**src/rtl/reg_file_bank_if.sv**
```systemverilog
// Register file bank port bundle: write port, two read ports and clear control.
// master drives requests, slave is the register file.
interface reg_file_bank_if #(
    parameter int DATA_W = 32,
    parameter int ADDR_W = 4
);
    logic              wr_en;
    logic [ADDR_W-1:0] wr_addr;
    logic [DATA_W-1:0] BusMuxOut;
    logic [ADDR_W-1:0] rd_a_addr;
    logic [DATA_W-1:0] rd_a_data;
    logic [ADDR_W-1:0] rd_b_addr;
    logic [DATA_W-1:0] rd_b_data;
    logic              init_req;
    logic              busy;
    logic              wr_err;

    modport master (
        output wr_en, wr_addr, BusMuxOut,
        output rd_a_addr, rd_b_addr, init_req,
        input  rd_a_data, rd_b_data, busy, wr_err
    );

    modport slave (
        input  wr_en, wr_addr, BusMuxOut,
        input  rd_a_addr, rd_b_addr, init_req,
        output rd_a_data, rd_b_data, busy, wr_err
    );
endinterface

```
**src/rtl/reg_file_bank.sv**
```systemverilog
// Register file with one write port, two registered write-first read ports
// and a sequential clear sweep. Optional macro REGFILE_R0_ZERO_EN ties reg 0 to zero.
module reg_file_bank #(
    parameter int DATA_W   = 32,
    parameter int NUM_REGS = 16
) (
    input logic               clk,
    input logic               clr,
    reg_file_bank_if.slave    bus
);
    localparam int ADDR_W = $clog2(NUM_REGS);
    localparam logic [ADDR_W:0]   NREG = (ADDR_W+1)'(NUM_REGS);
    localparam logic [ADDR_W-1:0] LAST = ADDR_W'(NUM_REGS - 1);

    typedef enum logic {IDLE, CLEAR} state_t;

    state_t            state;
    logic [ADDR_W-1:0] cnt;
    logic              busy_q;
    logic              wr_err_q;
    logic [DATA_W-1:0] regs [NUM_REGS];
    logic [DATA_W-1:0] rd_a_q;
    logic [DATA_W-1:0] rd_b_q;

    logic              w_en;
    logic [ADDR_W-1:0] w_idx;
    logic [DATA_W-1:0] w_data;
    logic [DATA_W-1:0] rd_a_nxt;
    logic [DATA_W-1:0] rd_b_nxt;

    // Select this cycle's single register write: the sweep owns the port in CLEAR.
    always_comb begin
        w_en   = 1'b0;
        w_idx  = bus.wr_addr;
        w_data = bus.BusMuxOut;
        if (state == CLEAR) begin
            w_en   = 1'b1;
            w_idx  = cnt;
            w_data = '0;
        end else if (bus.wr_en && ({1'b0, bus.wr_addr} < NREG)) begin
            w_en = 1'b1;
        end
`ifdef REGFILE_R0_ZERO_EN
        if (w_idx == '0) w_en = 1'b0;
`endif
    end

    // Read muxes with write-first bypass; out-of-range indices read zero.
    always_comb begin
        rd_a_nxt = '0;
        rd_b_nxt = '0;
        if ({1'b0, bus.rd_a_addr} < NREG) begin
            if (w_en && w_idx == bus.rd_a_addr) rd_a_nxt = w_data;
            else                                rd_a_nxt = regs[bus.rd_a_addr];
        end
        if ({1'b0, bus.rd_b_addr} < NREG) begin
            if (w_en && w_idx == bus.rd_b_addr) rd_b_nxt = w_data;
            else                                rd_b_nxt = regs[bus.rd_b_addr];
        end
`ifdef REGFILE_R0_ZERO_EN
        if (bus.rd_a_addr == '0) rd_a_nxt = '0;
        if (bus.rd_b_addr == '0) rd_b_nxt = '0;
`endif
    end

    // Clear-sweep FSM with registered busy and write-rejection pulse.
    always_ff @(posedge clk) begin
        if (clr) begin
            state    <= IDLE;
            cnt      <= '0;
            busy_q   <= 1'b0;
            wr_err_q <= 1'b0;
        end else begin
            wr_err_q <= bus.wr_en && (state == CLEAR);
            unique case (state)
                IDLE: begin
                    if (bus.init_req) begin
                        state  <= CLEAR;
                        cnt    <= '0;
                        busy_q <= 1'b1;
                    end
                end
                CLEAR: begin
                    if (cnt == LAST) begin
                        state  <= IDLE;
                        cnt    <= '0;
                        busy_q <= 1'b0;
                    end else begin
                        cnt <= cnt + 1'b1;
                    end
                end
                default: state <= IDLE;
            endcase
        end
    end

    // Register array and registered read data.
    always_ff @(posedge clk) begin
        if (clr) begin
            for (int i = 0; i < NUM_REGS; i++) regs[i] <= '0;
            rd_a_q <= '0;
            rd_b_q <= '0;
        end else begin
            if (w_en) regs[w_idx] <= w_data;
            rd_a_q <= rd_a_nxt;
            rd_b_q <= rd_b_nxt;
        end
    end

    assign bus.rd_a_data = rd_a_q;
    assign bus.rd_b_data = rd_b_q;
    assign bus.busy      = busy_q;
    assign bus.wr_err    = wr_err_q;
endmodule

```
**src/flat_wrapper.sv**
```systemverilog
// flat-port wrapper written by rule: the top's interface ports become plain ports
module reg_file_bank_flat 
#(
    parameter int DATA_W   = 32,
    parameter int NUM_REGS = 16
)
  (clk, clr, bus_wr_en, bus_wr_addr, bus_BusMuxOut, bus_rd_a_addr, bus_rd_b_addr, bus_init_req, bus_rd_a_data, bus_rd_b_data, bus_busy, bus_wr_err);
  reg_file_bank_if #(.DATA_W(DATA_W), .ADDR_W((4))) bus_i ();
  input logic clk;
  input logic clr;
  input wire logic [$bits(bus_i.wr_en)-1:0] bus_wr_en;
  input wire logic [$bits(bus_i.wr_addr)-1:0] bus_wr_addr;
  input wire logic [$bits(bus_i.BusMuxOut)-1:0] bus_BusMuxOut;
  input wire logic [$bits(bus_i.rd_a_addr)-1:0] bus_rd_a_addr;
  input wire logic [$bits(bus_i.rd_b_addr)-1:0] bus_rd_b_addr;
  input wire logic [$bits(bus_i.init_req)-1:0] bus_init_req;
  output wire logic [$bits(bus_i.rd_a_data)-1:0] bus_rd_a_data;
  output wire logic [$bits(bus_i.rd_b_data)-1:0] bus_rd_b_data;
  output wire logic [$bits(bus_i.busy)-1:0] bus_busy;
  output wire logic [$bits(bus_i.wr_err)-1:0] bus_wr_err;
  assign bus_i.wr_en = bus_wr_en;
  assign bus_i.wr_addr = bus_wr_addr;
  assign bus_i.BusMuxOut = bus_BusMuxOut;
  assign bus_i.rd_a_addr = bus_rd_a_addr;
  assign bus_i.rd_b_addr = bus_rd_b_addr;
  assign bus_i.init_req = bus_init_req;
  assign bus_rd_a_data = bus_i.rd_a_data;
  assign bus_rd_b_data = bus_i.rd_b_data;
  assign bus_busy = bus_i.busy;
  assign bus_wr_err = bus_i.wr_err;
  reg_file_bank #(.DATA_W(DATA_W), .NUM_REGS(NUM_REGS)) u_core (.clk(clk), .clr(clr), .bus(bus_i));
endmodule
```
**config.mk**
```make
export PLATFORM = ihp-sg13g2
export DESIGN_NAME = reg_file_bank_flat
export DESIGN_NICKNAME = d
export VERILOG_FILES = /design/src/rtl/reg_file_bank_if.sv /design/src/rtl/reg_file_bank.sv /design/src/flat_wrapper.sv
export SDC_FILE = /design/constraint.sdc
export NUM_CORES = 1
export LEC_CHECK = 0
export ABC_AREA = 1
export BUFFER_PORTS_ARGS = -buffer_cell sg13g2_buf_2
export CAP_MARGIN = 15
export CORE_UTILIZATION = 31
export DETAILED_ROUTE_END_ITERATION = 12
export HOLD_SLACK_MARGIN = 0.1
export SYNTH_ARGS = -nofsm -noshare
export SYNTH_HDL_FRONTEND = slang
export SYNTH_SLANG_ARGS = --single-unit
```
**constraint.sdc**
```tcl
create_clock -name clk -period 2.27 [get_ports clk]
set_input_delay 0.1135 -clock clk [delete_from_list [all_inputs] [get_ports clk]]
set_output_delay 0.1135 -clock clk [all_outputs]
set_load 0.01 [all_outputs]
```
== Word level (Yosys, flattened, before mapping) ==
Memories as Yosys holds them, arrays and structs flattened. A register that Yosys moved wholly into a read port is not among the register bits.
Index checks and enable logic that the tools add are counted.
Operators by class
  $add $sub $neg: 1
  equal/unequal tests: 3
  multiplexer cells: 21
  bitwise logic cells: 1
  reductions and logical operators: 3
Operator list (count)
  $mux 32: 2
  $reduce_or 32->1: 1
  $mux 4: 4
  $mux 1: 12
  $pmux 4 s2: 1
  $add 4x1->4 const B: 1
  $eq 4x4->1 const B: 1
  $ne 2x2->1 const B: 2
  $pmux 1 s2: 2
  $reduce_and 2->1: 1
  $logic_and 1x1->1: 1
  $not 1->1: 1
Storage, ports and cells
  bits in registers: 7
  RAM bits: 512
  output and inout port bits: 66
  memories kept: 1
Memories
  u_core.regs: depth 16, width 32, rd ports 2, clocked after memory_dff 2, wr ports 16, line reg_file_bank.sv:21  | logic [DATA_W-1:0] regs [NUM_REGS];

== Longest topological paths before layout ==
Gate-level depths: netlist of run 1.
  depth in word-level cells: 7
  gate-level depth with buffers: 15
  gate-level depth less buffers: 10

== Least setup slack after synthesis of run 1 ==
Ideal clock, no wire load.
  kind: flip-flop to flip-flop
  from: reg u_core.state
  to: mem u_core.regs[0][11]
  setup time: 125 ps
  arrival time: 1123 ps
  required time: 2145 ps
  setup slack: 1022 ps
  cell stages (with the launch flop): 16
  path buffers: 5
  path through: dfrbpq_1 -> inv_4 -> buf_16 -> nand2_1 -> nand2_2 -> inv_2 -> nand2_2 -> nor2_2 -> buf_8 -> and2_1 -> buf_2 -> nor2_2 -> buf_8 -> buf_8 -> nand2_1 -> o21ai_1
RTL lines
  start: declaration: line reg_file_bank.sv:17  | state_t state;
  start signal: assignment: line reg_file_bank.sv:69  | state <= IDLE;
  start signal: assignment: line reg_file_bank.sv:78  | state <= CLEAR;
  start signal: assignment: line reg_file_bank.sv:85  | state <= IDLE;
  end: declaration: line reg_file_bank.sv:21

==> results.md, run 1 <==
* Failing checks: fanout limit
* Initial Util at 0.3121
* Clk pwr share at 0.363
* WHS Path Cells at 3
* Post-detail-place hpwl at about 140000 µm
* Worst Hold Path EP: u_core.regs[4][31]$_SDFFCE_PN0P_
* Antenna Nets Post-Route at 0
* Comb power frac at 0.094
* Clock Tree Buf Depth at 3
* CP Data Arrival Time at ~2200 ps
* P per Cell Area at 354.2 mW/mm²
* Grt ovf at 0
* Vias in the first global route at 34228
* Metal2 wire length at 85670 µm
* Largest net degree at the start of global routing at 17
* Net Sw Power at 5.177 mW
* Area grow syn2layout at 15.34%
* Critical Path RT at 2470 ps
* Routed length per placed instance at 31.60 µm
* Part of the cycle the worst path needs at 0.8965
* Critical path class: flop to flop
* Reg2reg end: u_core.regs[2][12]$_SDFFCE_PN0P_
* Max-fanout violation count at 1
* Tightest Pin Transition at 556.5 ps
* CTS Buf Count at 90
* Nets at 5979
* Post-synthesis cell type count at 26
* Global-route wire length before repair at roughly 270000 µm
* Hold Fails Final Rpt at 0
* I/O pin count at 114
* Router iterations before antenna repair at 5
* Slew HR at 0.7781
* Most common cell after layout, fill and taps aside: nand2_1
* Routed wire length on Metal3 at 86190 µm
* N_diodes at 0
* Sequential area share after synthesis at 0.4429
* Endpoints failing setup at 0
* Worst skew pair latency at 350 ps
* Syn Inst Count at 4936
* Placed inst area at 0.06965 mm²
* Tmin final at 2035 ps
* Metal4 wire len at 15360 µm
* TritonCTS clock tree: done
* Detailed Route WL at between 150000 and 200000 µm
* P_leak at 8542 nW
* Skew final at roughly 12 ps
* Setup slack, reg-to-reg at between 200 and 250 ps
* CP Launch Type: flop
* Crit path capture type: flop
* Residual DRC count at 0
* Max-cap viol count at 0
* Routed vias at between 30000 and 40000
* Initial antenna violation count at 0
* Slew Viols, Final at 0
* Synthesized area at 0.06448 mm²
* Buffers on Ports at ~110
* Synth Area per Inst at around 13 µm²
* Cell-internal power at 21.16 mW
* Worst vdd ir at 53.40 mV
* GRT Overall Usage at 0.09840
* Unrepaired setup endpoints after global routing: no
* Die Span Y at 491.1 µm
* Fin Setup TNS at 0 ps
* Clock sink total at 583
* Power Total at approximately 26 mW
* R2r worst-path depth at 10
* Fill count at 13602
* Die area at 0.2412 mm²
* Initial DRC Count at 2818
* Fin area at approximately 0.074 mm²
* Worst hold start: bus_BusMuxOut[31]
* H-Tree Depth at 4
* Most used cells in the layout excluding fill and tap cells: nand2_1 (1681), nand3_1 (859), dfrbpq_1 (583), tiehi (583), buf_1 (538)
* Width of the die at ~490 µm
* Switching share of power at 0.1965
* Routability cong. at 0.5151
* Clock-pin transition on the worst setup and hold timing paths at about 30 ps
* Status: complete, but fails checks
* Post-DR vias/cell at 6.043
* Ys Warns at 1
* Root buffer cell: buf_16
* Share of layout cells above drive strength 1 at 0.06367
* CORE AREA at 0.2066 mm²
* Reg2reg start: u_core.state$_SDFF_PP0_
* Worst min path class: primary input to flop
* Post-CTS Setup Inserts at 0
* Crit Path Max Fanout at 8
* Max frequency at 0.4914 GHz
* Reg power frac at 0.544
* Tapcells at 0
* # rows at 120
* Yosys reg bits at 583
-- metrics by stage --
stage          utilization  std cells  worst slack [ps]  hold slack (ps)
2_1_floorplan            -       5518              1022            212.3
3_3_place_gp        0.3371       5820             55.63            277.3
3_5_place_dp        0.3371       5820             59.75            281.0
4_1_cts             0.3599       5937             35.66            101.2
5_1_grt             0.3599       5937             32.93            108.9
6_report            0.3599       5937             235.0            148.4
-- power by group through the flow --
stage               logic [mW]  registers (mW)  clock network [mW]
floorplan                 1.55            14.4                   0
global placement          2.36            14.4                   0
CTS                       2.41            14.3                9.53
global route              2.70            14.3                9.92
finish                    2.46            14.3                9.56
detailed placement        2.38            14.4                   0
-- Yosys cell counts (all sizes together) --
| cell type | number | area (µm²) |
|---|---|---|
| nor2 | 153 | 1245 |
| nand2b | 51 | 462.7 |
| and3 | 1 | 12.70 |
| nand2 | 1697 | 12370 |
| a21oi | 31 | 281.2 |
| nand3 | 859 | 7793 |
| tiehi | 1 | 7.258 |
| nor3 | 2 | 18.14 |
| nand3b | 8 | 101.6 |
| nor2b | 124 | 1132 |
| inv | 440 | 2433 |
| xnor2 | 4 | 58.06 |
| a22oi | 1 | 10.85 |
| and2 | 9 | 81.65 |
| dfrbpq | 583 | 28560 |
| o21ai | 527 | 4781 |
| buf | 445 | 5133 |
-- metal layers --
layer / track usage / share of wire / vias to the layer above
Metal5: 0 / 0.0020 / -
Metal4: 0.01009 / 0.082 / 52
Metal3: 0.1643 / 0.46 / 1791
Metal2: 0.2251 / 0.46 / 16558
Metal1: - / - / 17476
-- critical path: stages, from the launching register on --
cell and delay (ps):
dfrbpq_1 290, inv_4 60, buf_1 140, nand2_1 60, nand2_2 80, inv_2 40
nand2_2 60, nor2_1 260, nand2_1 530, buf_2 250, o21ai_1 110
-- how the worst max path moves through the flow --
stage	from	to	slack, ps
CTS	u_core.state$_SDFF_PP0_	u_core.regs[8][14]$_SDFFCE_PN0P_	40
global route	u_core.state$_SDFF_PP0_	u_core.regs[14][1]$_SDFFCE_PN0P_	30
detailed placement	u_core.state$_SDFF_PP0_	u_core.regs[8][14]$_SDFFCE_PN0P_	60
floorplan	u_core.state$_SDFF_PP0_	u_core.regs[0][11]$_SDFFCE_PN0P_	1020
global placement	u_core.state$_SDFF_PP0_	u_core.regs[8][14]$_SDFFCE_PN0P_	60
finish	u_core.state$_SDFF_PP0_	u_core.regs[2][12]$_SDFFCE_PN0P_	240
-- layout make-up --
type | count | area (µm²) | area share
inverter | 440 | 2433 | 0.03272
sequential | 583 | 28560 | 0.3840
multi-input combinational | 3467 | 28350 | 0.3812
timing repair buffer | 766 | 6390 | 0.08592
clock buffer | 97 | 4400 | 0.05916
tie | 583 | 4231 | 0.05689
clock inverter | 1 | 5.443 | 0.00007319
-- sequential cells by signal (all words and copies together), names as in the netlist --
signal / cells
u_core.regs: 512
u_core.state: 1
u_core.bus.wr_err: 1
u_core.bus.rd_b_data: 32
u_core.bus.rd_a_data: 32
u_core.bus.busy: 1
u_core.cnt: 4
-- what timing repair did --
item / CTS / global route
setup endpoints to repair: 0 / 25
resized for setup: 0 / 1
endpoints found under the hold margin: 46 / 0
hold buffers: 19 / 0
-- cells by family after synthesis --
kind of cell	count (synthesis)	synth area share
other cells	1	0.0001126
simple gates	2904	0.3601
compound gates	559	0.07867
flops	583	0.4429
xor+xnor	4	0.0009004
buf+inv	885	0.1173
(Power assumes the default switching activity.)
==> inputs of run 2 (changes only) <==
clock period = 2.2 ns   (was 2.27 ns; I/O delays follow)
==> run 2 against run 1 <==
  * The flow still finishes with violations (fanout limit)
  * Final area is 0.24% higher
  * Die area stayed put
  * Sequential power is 3% higher
  * Critical path depth is 2 lower
  * Power is 3.2% higher
  * Sequential share of layout area is 0.093 points lower
  * Global-route usage hardly changed
  * Clock skew is 8.6 ps higher
  * Worst setup slack better by 0.50 ps
  * Largest cell class unchanged
==> results.md, run 2 (synthesis results as in run 1) <==
* Share of layout cells above drive strength 1 at 0.06631
* Power Total at 27.19 mW
* Multi-input logic area at 0.02835 mm²
* Post-detail-place hpwl at 143900 µm
* Vias in the first global route at approximately 34000
* Root buffer cell: buf_16
* Failing checks: fanout limit
* Clock sink total at between 500 and 600
* Initial Util at 0.3121
* Post-layout util at 0.3608
* Critical path class: flop to flop
* Routability cong. at 0.5151
* TritonCTS clock tree: done
* Placed insts at 5818
* GRT Overall Usage at 0.09860
* Post-DR vias/cell at 6.067
* Most used cells in the layout excluding fill and tap cells: nand2_1 (1682), nand3_1 (859), dfrbpq_1 (583), tiehi (583), o21ai_1 (527)
* Clock-pin transition on the worst setup and hold timing paths at 30 ps
* Post-CTS Resized at 0
* Slew HR at 0.7259
* Antenna Nets Post-Route at 0
* Status: complete, but fails checks
* P_leak at 8540 nW
* Largest Register: u_core.regs
* Hold Fails Final Rpt at 0
* FF+latch area at 0.02856 mm²
* Detailed Route WL at 188000 µm
* Slew Viols, Final at 0
* Tightest Pin Transition at just under 700 ps
* P per Cell Area at around 360 mW/mm²
* Clock Tree Buf Depth at 3
* Initial antenna violation count at 1
* I/O pin count at 114
* Largest net degree at the start of global routing at 17
* N_diodes at 0
* Residual DRC count at 0
* Worst skew pair latency at around 360 ps
* Global-route wire length before repair at between 200000 and 300000 µm
* Width of the die at between 400 and 500 µm
* Unrepaired setup endpoints after global routing: no
* H-Tree Depth at 4
* Max-cap viol count at 0
* Fill count at around 14000
* # rows at 120
* Grt ovf at 0
* Tapcells at 0
* Endpoints failing setup at 0
* Routed vias at around 36000
* CP Launch Type: flop
* Die area at 0.2412 mm²
* Routed length per placed instance at between 30 and 40 µm
* Max reg flops at 512
* CP Data Arrival Time at 2170 ps
* Most common cell after layout, fill and taps aside: nand2_1
* Buffers on Ports at 113
* Fin Setup TNS at 0 ps
* Part of the cycle the worst path needs at 0.8929
* Max frequency at 0.5090 GHz
* CORE AREA at 0.2066 mm²
* Skew final at 20.33 ps
* Max-fanout violation count at 1
* CTS Buf Count at 90
* Nets at 5984
* Initial DRC Count at 2741
* Tmin final at 1964 ps
* Crit path capture type: flop
* Critical Path RT at 2410 ps
* Hold Worst Slack at 156.9 ps
* Crit Path Max Fanout at 8
* Worst min path class: primary input to flop
* Die Span Y at 491.1 µm
* Post-Layout Cell Count at 5942
* Area grow syn2layout at 15.62%
* Router iterations before antenna repair at 5
* Worst vdd ir at approximately 13 mV
-- run 2: stage by stage --
stage                     instance area, µm²  setup slack, ps
after floorplan                        68710            951.6
after global placement                 69720            280.4
final                                  74550            235.5
after global routing                   74550            89.34
after detailed placement               69720            263.3
after CTS                              74550            258.7
-- run 2: routing by layer --
layer	track usage	routed length [µm]	vias to the layer above
Metal2	0.2247	85860	16735
Metal3	0.1659	86920	1778
Metal5	0	438	-
Metal1	-	-	17488
Metal4	0.009374	14760	52
-- run 2: area by class of cell --
type                            count  share of cell area
Tie cell                          583             0.05675
Inverter                          440             0.03264
Timing Repair Buffer              771             0.08820
Clock buffer                       97             0.05902
Clock inverter                      1          0.00007301
Multi-Input combinational cell   3467              0.3802
Sequential cell                   583              0.3831
-- run 2: where the power goes --
part           internal (mW)  total [mW]  switching [mW]
Sequential              14.7        14.8          0.0897
Clock                   6.40        9.85            3.44
Combinational          0.757        2.56            1.80
Total                   21.8        27.2            5.33
-- run 2: worst paths after layout --
path                                     startpoint                                end  slack, ps  depth (start not counted)
hold / removal                    bus_BusMuxOut[22]   u_core.regs[2][22]$_SDFFCE_PN0P_        160                          3
hold reg to reg   u_core.regs[13][17]$_SDFFCE_PN0P_  u_core.regs[13][17]$_SDFFCE_PN0P_        290                          2
setup reg to reg            u_core.state$_SDFF_PP0_    u_core.regs[6][7]$_SDFFCE_PN0P_        240                          8
setup / recovery            u_core.state$_SDFF_PP0_    u_core.regs[6][7]$_SDFFCE_PN0P_        240                          8
-- run 2: repair_timing --
item                      4_1_cts  5_1_grt
hold endpoints to repair       51        0
hold buffers                   26        0
setup buffers                   0        0
-- run 2: critical path, cell delays in order, from the launching register on --
cell      delay (ps)
dfrbpq_1         290
buf_1            180
nor2_1            70
nor2_2            90
nand2_2           90
nor2_1           260
nand2_1          490
buf_2            250
o21ai_1          100
